### src/rtl/pong_frame_renderer.sv
// Pong raster renderer: snapshots game state at frame start, then streams one frame of 8-bit grey pixels over valid/ready.
// Optional score bars on rows 0..3 are built when PONG_RENDER_SCORE_EN is defined.
module pong_frame_renderer #(
  parameter int H_RES          = 640,
  parameter int V_RES          = 480,
  parameter int BALL_SIZE      = 8,
  parameter int PADDLE_W       = 8,
  parameter int PADDLE_H       = 64,
  parameter int LEFT_PADDLE_X  = 16,
  parameter int RIGHT_PADDLE_X = 616
) (
  input  logic        clk,
  input  logic        rst,
  input  logic        enable,
  input  logic [31:0] ballPosition,
  input  logic [31:0] leftPaddlePosition,
  input  logic [31:0] rightPaddlePosition,
  input  logic [15:0] score,
  output logic [7:0]  pix_data,
  output logic        pix_valid,
  input  logic        pix_ready,
  output logic        pix_sof,
  output logic        pix_eol,
  output logic        frame_done,
  output logic [15:0] frame_count
);

  localparam logic [16:0] BALL_SZ   = 17'(BALL_SIZE);
  localparam logic [16:0] PAD_W     = 17'(PADDLE_W);
  localparam logic [16:0] PAD_H     = 17'(PADDLE_H);
  localparam logic [16:0] LPAD_X    = 17'(LEFT_PADDLE_X);
  localparam logic [16:0] RPAD_X    = 17'(RIGHT_PADDLE_X);
  localparam logic [15:0] CENTRE_L  = 16'(H_RES / 2 - 1);
  localparam logic [15:0] CENTRE_R  = 16'(H_RES / 2);
  localparam logic [15:0] X_LAST    = 16'(H_RES - 1);
  localparam logic [15:0] Y_LAST    = 16'(V_RES - 1);
`ifdef PONG_RENDER_SCORE_EN
  localparam logic [16:0] BAR_MAX   = 17'(H_RES / 2 - 16);
  localparam logic [16:0] BAR_R_END = 17'(H_RES - 8);
`endif

  typedef enum logic [1:0] {IDLE, LATCH, STREAM, DONE} state_t;

  state_t      state;
  logic [15:0] ball_x, ball_y, lpad_y, rpad_y;
  logic [15:0] nx, ny;
  logic        last_pix;
  logic        load;

`ifdef PONG_RENDER_SCORE_EN
  logic [7:0]  score_l, score_r;
  logic        unused_inputs;
  assign unused_inputs = ^{leftPaddlePosition[31:16], rightPaddlePosition[31:16]};
`else
  logic        unused_inputs;
  assign unused_inputs = ^{leftPaddlePosition[31:16], rightPaddlePosition[31:16], score};
`endif

  // Bounds are widened to 17 bits so objects near 0xFFFF clip instead of wrapping onto x/y = 0.
  function automatic logic [7:0] pixel_colour(input logic [15:0] px, input logic [15:0] py);
    logic [16:0] x17, y17;
    logic        ball_hit, lpad_hit, rpad_hit, centre_hit;
`ifdef PONG_RENDER_SCORE_EN
    logic [16:0] len_l, len_r;
    logic        score_hit;
`endif
    x17 = {1'b0, px};
    y17 = {1'b0, py};
    ball_hit   = (x17 >= {1'b0, ball_x}) && (x17 < {1'b0, ball_x} + BALL_SZ) &&
                 (y17 >= {1'b0, ball_y}) && (y17 < {1'b0, ball_y} + BALL_SZ);
    lpad_hit   = (x17 >= LPAD_X) && (x17 < LPAD_X + PAD_W) &&
                 (y17 >= {1'b0, lpad_y}) && (y17 < {1'b0, lpad_y} + PAD_H);
    rpad_hit   = (x17 >= RPAD_X) && (x17 < RPAD_X + PAD_W) &&
                 (y17 >= {1'b0, rpad_y}) && (y17 < {1'b0, rpad_y} + PAD_H);
    centre_hit = ((px == CENTRE_L) || (px == CENTRE_R)) && !py[3];
    pixel_colour = 8'h00;
    if (centre_hit)           pixel_colour = 8'h40;
    if (lpad_hit || rpad_hit) pixel_colour = 8'hC0;
    if (ball_hit)             pixel_colour = 8'hFF;
`ifdef PONG_RENDER_SCORE_EN
    len_l = {7'b0, score_l, 2'b00};
    len_r = {7'b0, score_r, 2'b00};
    if (len_l > BAR_MAX) len_l = BAR_MAX;
    if (len_r > BAR_MAX) len_r = BAR_MAX;
    score_hit = (py < 16'd4) &&
                (((x17 >= 17'd8) && (x17 < 17'd8 + len_l)) ||
                 ((x17 >= BAR_R_END - len_r) && (x17 < BAR_R_END)));
    if (score_hit) pixel_colour = 8'hFF;
`endif
  endfunction

  // Output register refills when LATCH primes pixel (0,0) or a non-final beat is accepted.
  assign load = (state == LATCH) || ((state == STREAM) && pix_ready && !last_pix);

  always_ff @(posedge clk) begin
    if (rst) begin
      state       <= IDLE;
      pix_valid   <= 1'b0;
      pix_sof     <= 1'b0;
      pix_eol     <= 1'b0;
      pix_data    <= 8'h00;
      frame_done  <= 1'b0;
      frame_count <= 16'h0000;
      nx          <= 16'h0000;
      ny          <= 16'h0000;
      last_pix    <= 1'b0;
    end else begin
      frame_done <= 1'b0;
      case (state)
        IDLE: begin
          if (enable) begin
            ball_x  <= ballPosition[31:16];
            ball_y  <= ballPosition[15:0];
            lpad_y  <= leftPaddlePosition[15:0];
            rpad_y  <= rightPaddlePosition[15:0];
`ifdef PONG_RENDER_SCORE_EN
            score_l <= score[15:8];
            score_r <= score[7:0];
`endif
            nx      <= 16'h0000;
            ny      <= 16'h0000;
            state   <= LATCH;
          end
        end
        LATCH:   state <= STREAM;
        STREAM: begin
          if (pix_ready && last_pix) begin
            pix_valid   <= 1'b0;
            pix_sof     <= 1'b0;
            pix_eol     <= 1'b0;
            last_pix    <= 1'b0;
            frame_done  <= 1'b1;
            frame_count <= frame_count + 16'd1;
            state       <= DONE;
          end
        end
        DONE:    state <= IDLE;
        default: state <= IDLE;
      endcase

      if (load) begin
        pix_data  <= pixel_colour(nx, ny);
        pix_valid <= 1'b1;
        pix_sof   <= (nx == 16'h0000) && (ny == 16'h0000);
        pix_eol   <= (nx == X_LAST);
        last_pix  <= (nx == X_LAST) && (ny == Y_LAST);
        if (nx == X_LAST) begin
          nx <= 16'h0000;
          ny <= ny + 16'd1;
        end else begin
          nx <= nx + 16'd1;
        end
      end
    end
  end

endmodule

### config.mk
export PLATFORM = asap7
export DESIGN_NAME = pong_frame_renderer
export DESIGN_NICKNAME = d
export VERILOG_FILES = /design/src/rtl/pong_frame_renderer.sv
export SDC_FILE = /design/constraint.sdc
export NUM_CORES = 1
export LEC_CHECK = 0
export ABC_AREA = 1
export BUFFER_PORTS_ARGS = -buffer_cell BUFx2_ASAP7_75t_R
export CAP_MARGIN = 25
export CORE_MARGIN = 2
export CORE_UTILIZATION = 64
export CORNER = BC
export DETAILED_ROUTE_END_ITERATION = 6
export GPL_TIMING_DRIVEN = 0
export PLACE_DENSITY = 0.95
export SYNTH_ARGS = -nofsm -noshare
export SYNTH_HDL_FRONTEND = slang
export SYNTH_SLANG_ARGS = --single-unit
### constraint.sdc
# times in ps, capacitances in fF
create_clock -name clk -period 520 [get_ports clk]
set_input_delay 78 -clock clk [delete_from_list [all_inputs] [get_ports clk]]
set_output_delay 78 -clock clk [all_outputs]
set_load 0.5 [all_outputs]
==> results of run 1 <==
cell type report:
class | instances | share of cell area, %
buffer | 65 | 3.25
clock buffer | 21 | 2.83
sequential | 122 | 23.0
timing repair buffer | 94 | 4.42
tap | 108 | 2.03
multi-input combinational | 875 | 59.2
inverter | 158 | 4.49
clock inverter | 10 | 0.772
cell families (layout without fill, tap and decap cells):
kind of cell               count (synthesis)  in the layout  share of synthesized area, %
and+or+nand+nor                          505            505                          34.8
xor gates and xnor gates                  53             53                          6.10
AOI/OAI and AO/OA                        295            295                          22.9
adders and majority gates                 22             22                          2.07
DFF                                      122            122                          25.5
buffers and inverters                    223            348                          8.60
power groups by stage:
stage	logic [mW]	clock network (mW)	registers (mW)
finish	0.404	0.425	0.464
global route	0.418	0.436	0.467
CTS	0.401	0.424	0.464
detailed placement	0.399	0	0.474
global placement	0.391	0	0.473
floorplan	0.356	0	0.469
worst paths after layout:
| path | end | slack (ps) | cells past startpoint |
|---|---|---|---|
| setup / recovery | pix_data[7]$_SDFFE_PP0P_ | 248 | 12 |
| hold / removal | rpad_y[4]$_DFFE_PP_ | 26 | 2 |
| setup reg to reg | pix_data[7]$_SDFFE_PP0P_ | 248 | 12 |
| hold reg to reg | frame_count[14]$_SDFFE_PP0P_ | 45 | 2 |
routing by layer:
metal,vias up,routed length (um)
M1,4224,-
M2,5842,1050
M3,773,1570
M4,114,365
M5,2,122
M6,0,0
M7,-,0
metrics by stage:
step,cells,total power [mW]
after floorplan,1220,0.824
after global placement,1422,0.865
after detailed placement,1422,0.873
after CTS,1453,1.29
after global routing,1453,1.32
final,1453,1.29
state kept, by name, indices dropped and copies added (netlist names):
register     cells
ball_x          16
ball_y          16
frame_count     16
frame_done       1
last_pix         1
lpad_y          16
nx              16
ny              16
pix_data         3
pix_eol          1
pix_sof          1
pix_valid        1
rpad_y          16
state            2
cells in the final DEF (no fill, tap or decap), drive strengths merged, types with 6 or more instances in the layout:
cell type and instances:
AOI211 8, NOR2 157, OAI21 66, AND2 35, NAND2 150, XNOR2 15, AND3 91, INV 167
BUF 180, AND4 17, XOR2 38, AND5 6, OA21 34, NOR3 17, NAND3 20, OA211 6
MAJ 22, DFFHQN 122, AOI22 6, AO21 99, AOI21 62
==> run_results.csv, run 1 <==
group,metric,value,unit
final_layout,layout-drive-gt1-share,26.9,%
power_and_ir_drop,pwr-share-comb,31.2,%
route,drt_iter0_drc,246,
logic_synthesis,yosysWarnings,1,
logic_synthesis,synth_common_cells,"INVx1 (155), NOR2x1 (149), NAND2x1 (142)",
floorplanning,core,214,um2
worst_setup_path,crit_top_cell,"NAND2x1",
place,place_hpwl,2.45,mm
clock_tree,clk_path_buf_depth,2,
final_layout,utilization,72.3,%
clock_tree,htree_levels,4,
final_layout,nets,1449,
clock_tree,cts_resized,0,
power_and_ir_drop,power_density,8340,nW/um2
grt,track_usage,10.7,%
timing,fmax,3670,MHz
timing,slew_violations,0,
route,drc,0,
clock_tree,hold_buffers,0,
worst_setup_path,cp_top_family,"simple AND/OR/NAND/NOR gates",
final_layout,multiInputGateArea,91.8,um2
timing,rsz0062_at_grt,"false",
logic_synthesis,synth_flop_cell,"DFFHQNx1",
worst_setup_path,cp_num_buf_inv,1,
route,wirelength,3.11,mm
logic_synthesis,syn-instance-count,1220,
floorplanning,fp-row-count,54,
logic_synthesis,synth.top_cell.area_share,25.5,%
worst_setup_path,critPathRequiredTime,572,ps
logic_synthesis,syn_area_per_cell,0.114,um2
floorplanning,ios,144,
logic_synthesis,ys_ff_latch,122,
worst_setup_path,slowest_delay,54,ps
clock_tree,cts_tree,"built",
power_and_ir_drop,power_switching,0.444,mW
power_and_ir_drop,p_leak,102,nW
final_layout,num_antenna_cells,0,
route,firstDrtPassIters,4,
route,drtAntennaViolNets,0,
grt,gr-max-usage-layer,"M2",
clock_tree,cts_made_buffers,17,
worst_setup_path,crit_chain,"INVx1, NAND2x1, NOR2x2, NAND3x1, AOI21x1, NAND2x1, NOR3x1, NAND2x1, NAND2x1, NOR2x1, AOI21x1, AOI21x1",
timing,worstMarginPinSlew,72.8,ps
worst_setup_path,crit_path_end_kind,"flop",
route,viasPerCell,7.54,
place,io_buffers,94,
power_and_ir_drop,seqPwrFrac,35.9,%
logic_synthesis,synthTopCellsByArea,"DFFHQNx1 (26%), NOR2x1 (9.4%), NAND2x1 (8.9%)",
power_and_ir_drop,switching_share,34.4,%
grt,grt_pass1_vias,10200,
grt,use_m2,23.1,%
place,dpl_cell_area,149,um2
floorplanning,dieArea,352,um2
timing,setup_violations,0,
power_and_ir_drop,pwr-share-clk,32.8,%
clock_tree,clk_pin_slew,14,ps
logic_synthesis,synth_area,139,um2
worst_setup_path,crit_type,"flop to flop",
logic_synthesis,yosysUniqueCellTypes,37,
clock_tree,clock_sinks,122,
clock_tree,postCtsSetupBuffers,0,
worst_setup_path,cp_max_fo,7,
timing,finalSetupTns,0,ps
timing,hold_viol,0,
floorplanning,die_x,18.8,um
power_and_ir_drop,vdd_drop_max,2830,uV
logic_synthesis,async_flop_share,0,%
clock_tree,clock_latency,65,ps
final_layout,nFillCells,989,
place,dp_slack,239,ps
worst_setup_path,critPathArrivalTime,324,ps
logic_synthesis,syn_nets,1336,
floorplanning,die_h,18.8,um
timing,maxSlewHeadroom,77.3,%
timing,fin_crit_sh,52.4,%
floorplanning,start_util,65.1,%
final_layout,fin_area,155,um2
final_layout,final-seq-area,35.6,um2
outcome,status,"complete, no violations",
grt,grt_first_pass_wirelength,4.89,mm
grt,use_m3,22.9,%
power_and_ir_drop,p_int,0.848,mW
job,maxCapViolCount,0,
timing,min_period,272,ps
logic_synthesis,yosysTopAreaCell,"DFFHQNx1",
grt,gr-total-overflow,0,
grt,grt_max_degree,17,
worst_setup_path,critPathLaunchType,"flop",
place,globalplace.congestion,0.605,
final_layout,syn_to_final_growth,11.2,%
timing,hold-worst-slack,25.8,ps
timing,skew,4.57,ps
min_path,hp-class,"input port to flop",
route,vias,11000,
worst_setup_path,worstSetupStartpoint,"ball_x[5]$_DFFE_PP_",
route,wl_per_cell,2.14,um
timing,fin_ws,248,ps
logic_synthesis,seq_area_frac_synth,25.5,%
logic_synthesis,synth.most_common_cell,"INVx1",
grt,gr-usage-m4,2.50,%
worst_setup_path,regToRegStartpoint,"ball_x[5]$_DFFE_PP_",
clock_tree,cts_root_buffer,"BUFx4",
worst_setup_path,cp_slowest_cell,"DFFHQNx1",
min_path,hp-start,"rightPaddlePosition[4]",
Note: power is estimated with default switching activity, not from simulation.
==> inputs of run 2 (changes only) <==
CORE_UTILIZATION = 59   (was 64)
PLACE_DENSITY = 0.94   (was 0.95)
clock period = 256 ps   (was 520 ps; I/O delays follow)
==> run_results.csv, run 2 (same netlist as run 1, synthesis figures left out) <==
group,metric,value,unit
final_layout,fin_area,166,um2
clock_tree,cts_root_buffer,"BUFx4",
power_and_ir_drop,power_density,17000,nW/um2
floorplanning,start_util,60.3,%
place,place_hpwl,2.44,mm
worst_setup_path,critPathLaunchType,"flop",
timing,fin_ws,1.07,ps
worst_setup_path,critPathRequiredTime,315,ps
place,dp_slack,-12.0,ps
timing,rsz0062_at_grt,"true",
min_path,hold_depth,3,
timing,setup_violations,0,
clock_tree,cts_tree,"built",
place,io_buffers,94,
worst_setup_path,r2r_slack,1,ps
timing,skew,4.62,ps
clock_tree,clk_pin_slew,12,ps
worst_setup_path,rr_endpoint,"pix_data[6]$_SDFFE_PP0P_",
clock_tree,clk_path_buf_depth,2,
timing,slew_violations,0,
final_layout,utilization,71.9,%
final_layout,layout_common_cells,"BUFx2 (234), INVx1 (149), NOR2x1 (147)",
place,dp.cells,1426,
outcome,status,"complete, no violations",
route,viasPerCell,7.25,
grt,track_usage,10.5,%
clock_tree,clock_latency,64,ps
min_path,hp-start,"ballPosition[10]",
power_and_ir_drop,p_leak,113,nW
place,globalplace.congestion,0.600,
min_path,hold_end,"ball_y[10]$_DFFE_PP_",
min_path,hp-class,"input port to flop",
route,firstDrtPassIters,4,
route,drtAntennaViolNets,0,
clock_tree,htree_levels,4,
final_layout,final_cells,1582,
final_layout,layout-drive-gt1-share,34.8,%
worst_setup_path,regToRegStartpoint,"ball_y[3]$_DFFE_PP_",
final_layout,final_common_cell,"BUFx2",
final_layout,syn_to_final_growth,19.3,%
timing,min_period,255,ps
timing,fin_crit_sh,99.6,%
floorplanning,ios,144,
floorplanning,core,231,um2
job,maxCapViolCount,0,
worst_setup_path,critPathArrivalTime,314,ps
timing,maxSlewHeadroom,77.3,%
clock_tree,clock_sinks,122,
grt,grt_pass1_vias,10500,
route,wl_per_cell,2.13,um
power_and_ir_drop,vdd_drop_max,8220,uV
route,wirelength,3.37,mm
floorplanning,fp-row-count,56,
floorplanning,die_h,19.4,um
timing,worstMarginPinSlew,72.6,ps
route,vias,11500,
timing,hold_viol,0,
floorplanning,dieArea,375,um2
timing,finalSetupTns,0,ps
grt,gr-total-overflow,0,
route,drt_iter0_drc,191,
worst_setup_path,crit_type,"flop to flop",
final_layout,nets,1573,
grt,grt_first_pass_wirelength,5.11,mm
worst_setup_path,crit_path_end_kind,"flop",
place,dpl_cell_area,149,um2
clock_tree,cts_made_buffers,17,
grt,grt_max_degree,17,
worst_setup_path,cp_max_fo,5,
timing,fmax,3920,MHz
final_layout,num_antenna_cells,0,
worst_setup_path,rr_worst_depth,14,
route,drc,0,
floorplanning,die_x,19.4,um
==> run 2: cell types whose count changed in the layout (fill, tap and decap cells not counted), moves of 5 or more <==
cell / before / now
BUFx2: 154 / 234
DFFHQNx2: 0 / 12
INVx1: 155 / 149
BUFx3: 2 / 43
DFFHQNx1: 122 / 110
INVx2: 3 / 8
==> run 2: area by class of cell <==
type,instances,area [um2]
timing repair buffer,218,16.5
multi-input combinational,875,92.1
inverter,158,7.06
fill,955,64.9
buffer,65,5.12
clock inverter,8,0.962
tap,112,3.27
clock buffer,24,5.38
sequential,122,35.8
==> run 2: repair_timing <==
item | 4_1_cts | 5_1_grt
hold buffers | 77 | 5
setup endpoints to repair | 8 | 8
pin swaps | 4 | 23
hold endpoints to repair | 62 | 5
setup buffers | 9 | 33
resized for setup | 14 | 15
==> run 2: power breakdown <==
part / internal (mW) / switching [mW]
registers: 0.852 / 0.0898
clock network: 0.617 / 0.354
logic: 0.421 / 0.491
total: 1.89 / 0.935
==> run 2: per-stage QoR <==
| step | total power [mW] | hold WS [ps] |
|---|---|---|
| global route | 2.88 | 2.51 |
| floorplan | 1.67 | 42.0 |
| finish | 2.82 | 4.79 |
| detailed placement | 1.77 | 43.7 |
| CTS | 2.76 | 0.249 |
| global placement | 1.76 | 43.6 |
==> run 2: how the worst max path moves through the flow <==
| stage | from | to | slack (ps) | depth (start not counted) |
|---|---|---|---|---|
| after floorplan | ball_x[5]$_DFFE_PP_ | pix_data[6]$_SDFFE_PP0P_ | 6 | 11 |
| after global placement | ball_x[5]$_DFFE_PP_ | pix_data[6]$_SDFFE_PP0P_ | -9 | 11 |
| after detailed placement | nx[3]$_SDFFE_PP0P_ | nx[15]$_SDFFE_PP0P_ | -12 | 11 |
| after CTS | ball_x[4]$_DFFE_PP_ | pix_data[7]$_SDFFE_PP0P_ | 0.5 | 13 |
| after global routing | ball_x[7]$_DFFE_PP_ | pix_data[7]$_SDFFE_PP0P_ | -7 | 15 |
| final | ball_y[3]$_DFFE_PP_ | pix_data[6]$_SDFFE_PP0P_ | 1 | 14 |
==> run 2: worst max-delay path, stage by stage (launching register included) <==
cell,delay [ps]
DFFHQNx1,40
BUFx6f,16
NOR2x2,14
NAND2x2,23
NOR2x2,17
NAND2x2,17
OAI21x1,16
NAND2x1,14
NOR2x1,10
NOR2x1,14
NAND2x2,9
OAI21x1,11
NOR2x1,11
AOI21x1,20
AOI21x1,10
==> run 2: per-layer routing <==
metal  vias to the layer above  wire, um  GRT usage, %
M4                         104       383          3.11
M5                           0       110          2.25
M3                         791      1790          23.7
M6                           0         0             0
M2                        6095      1080          21.4
M7                           -         0             0
M1                        4472         -             -
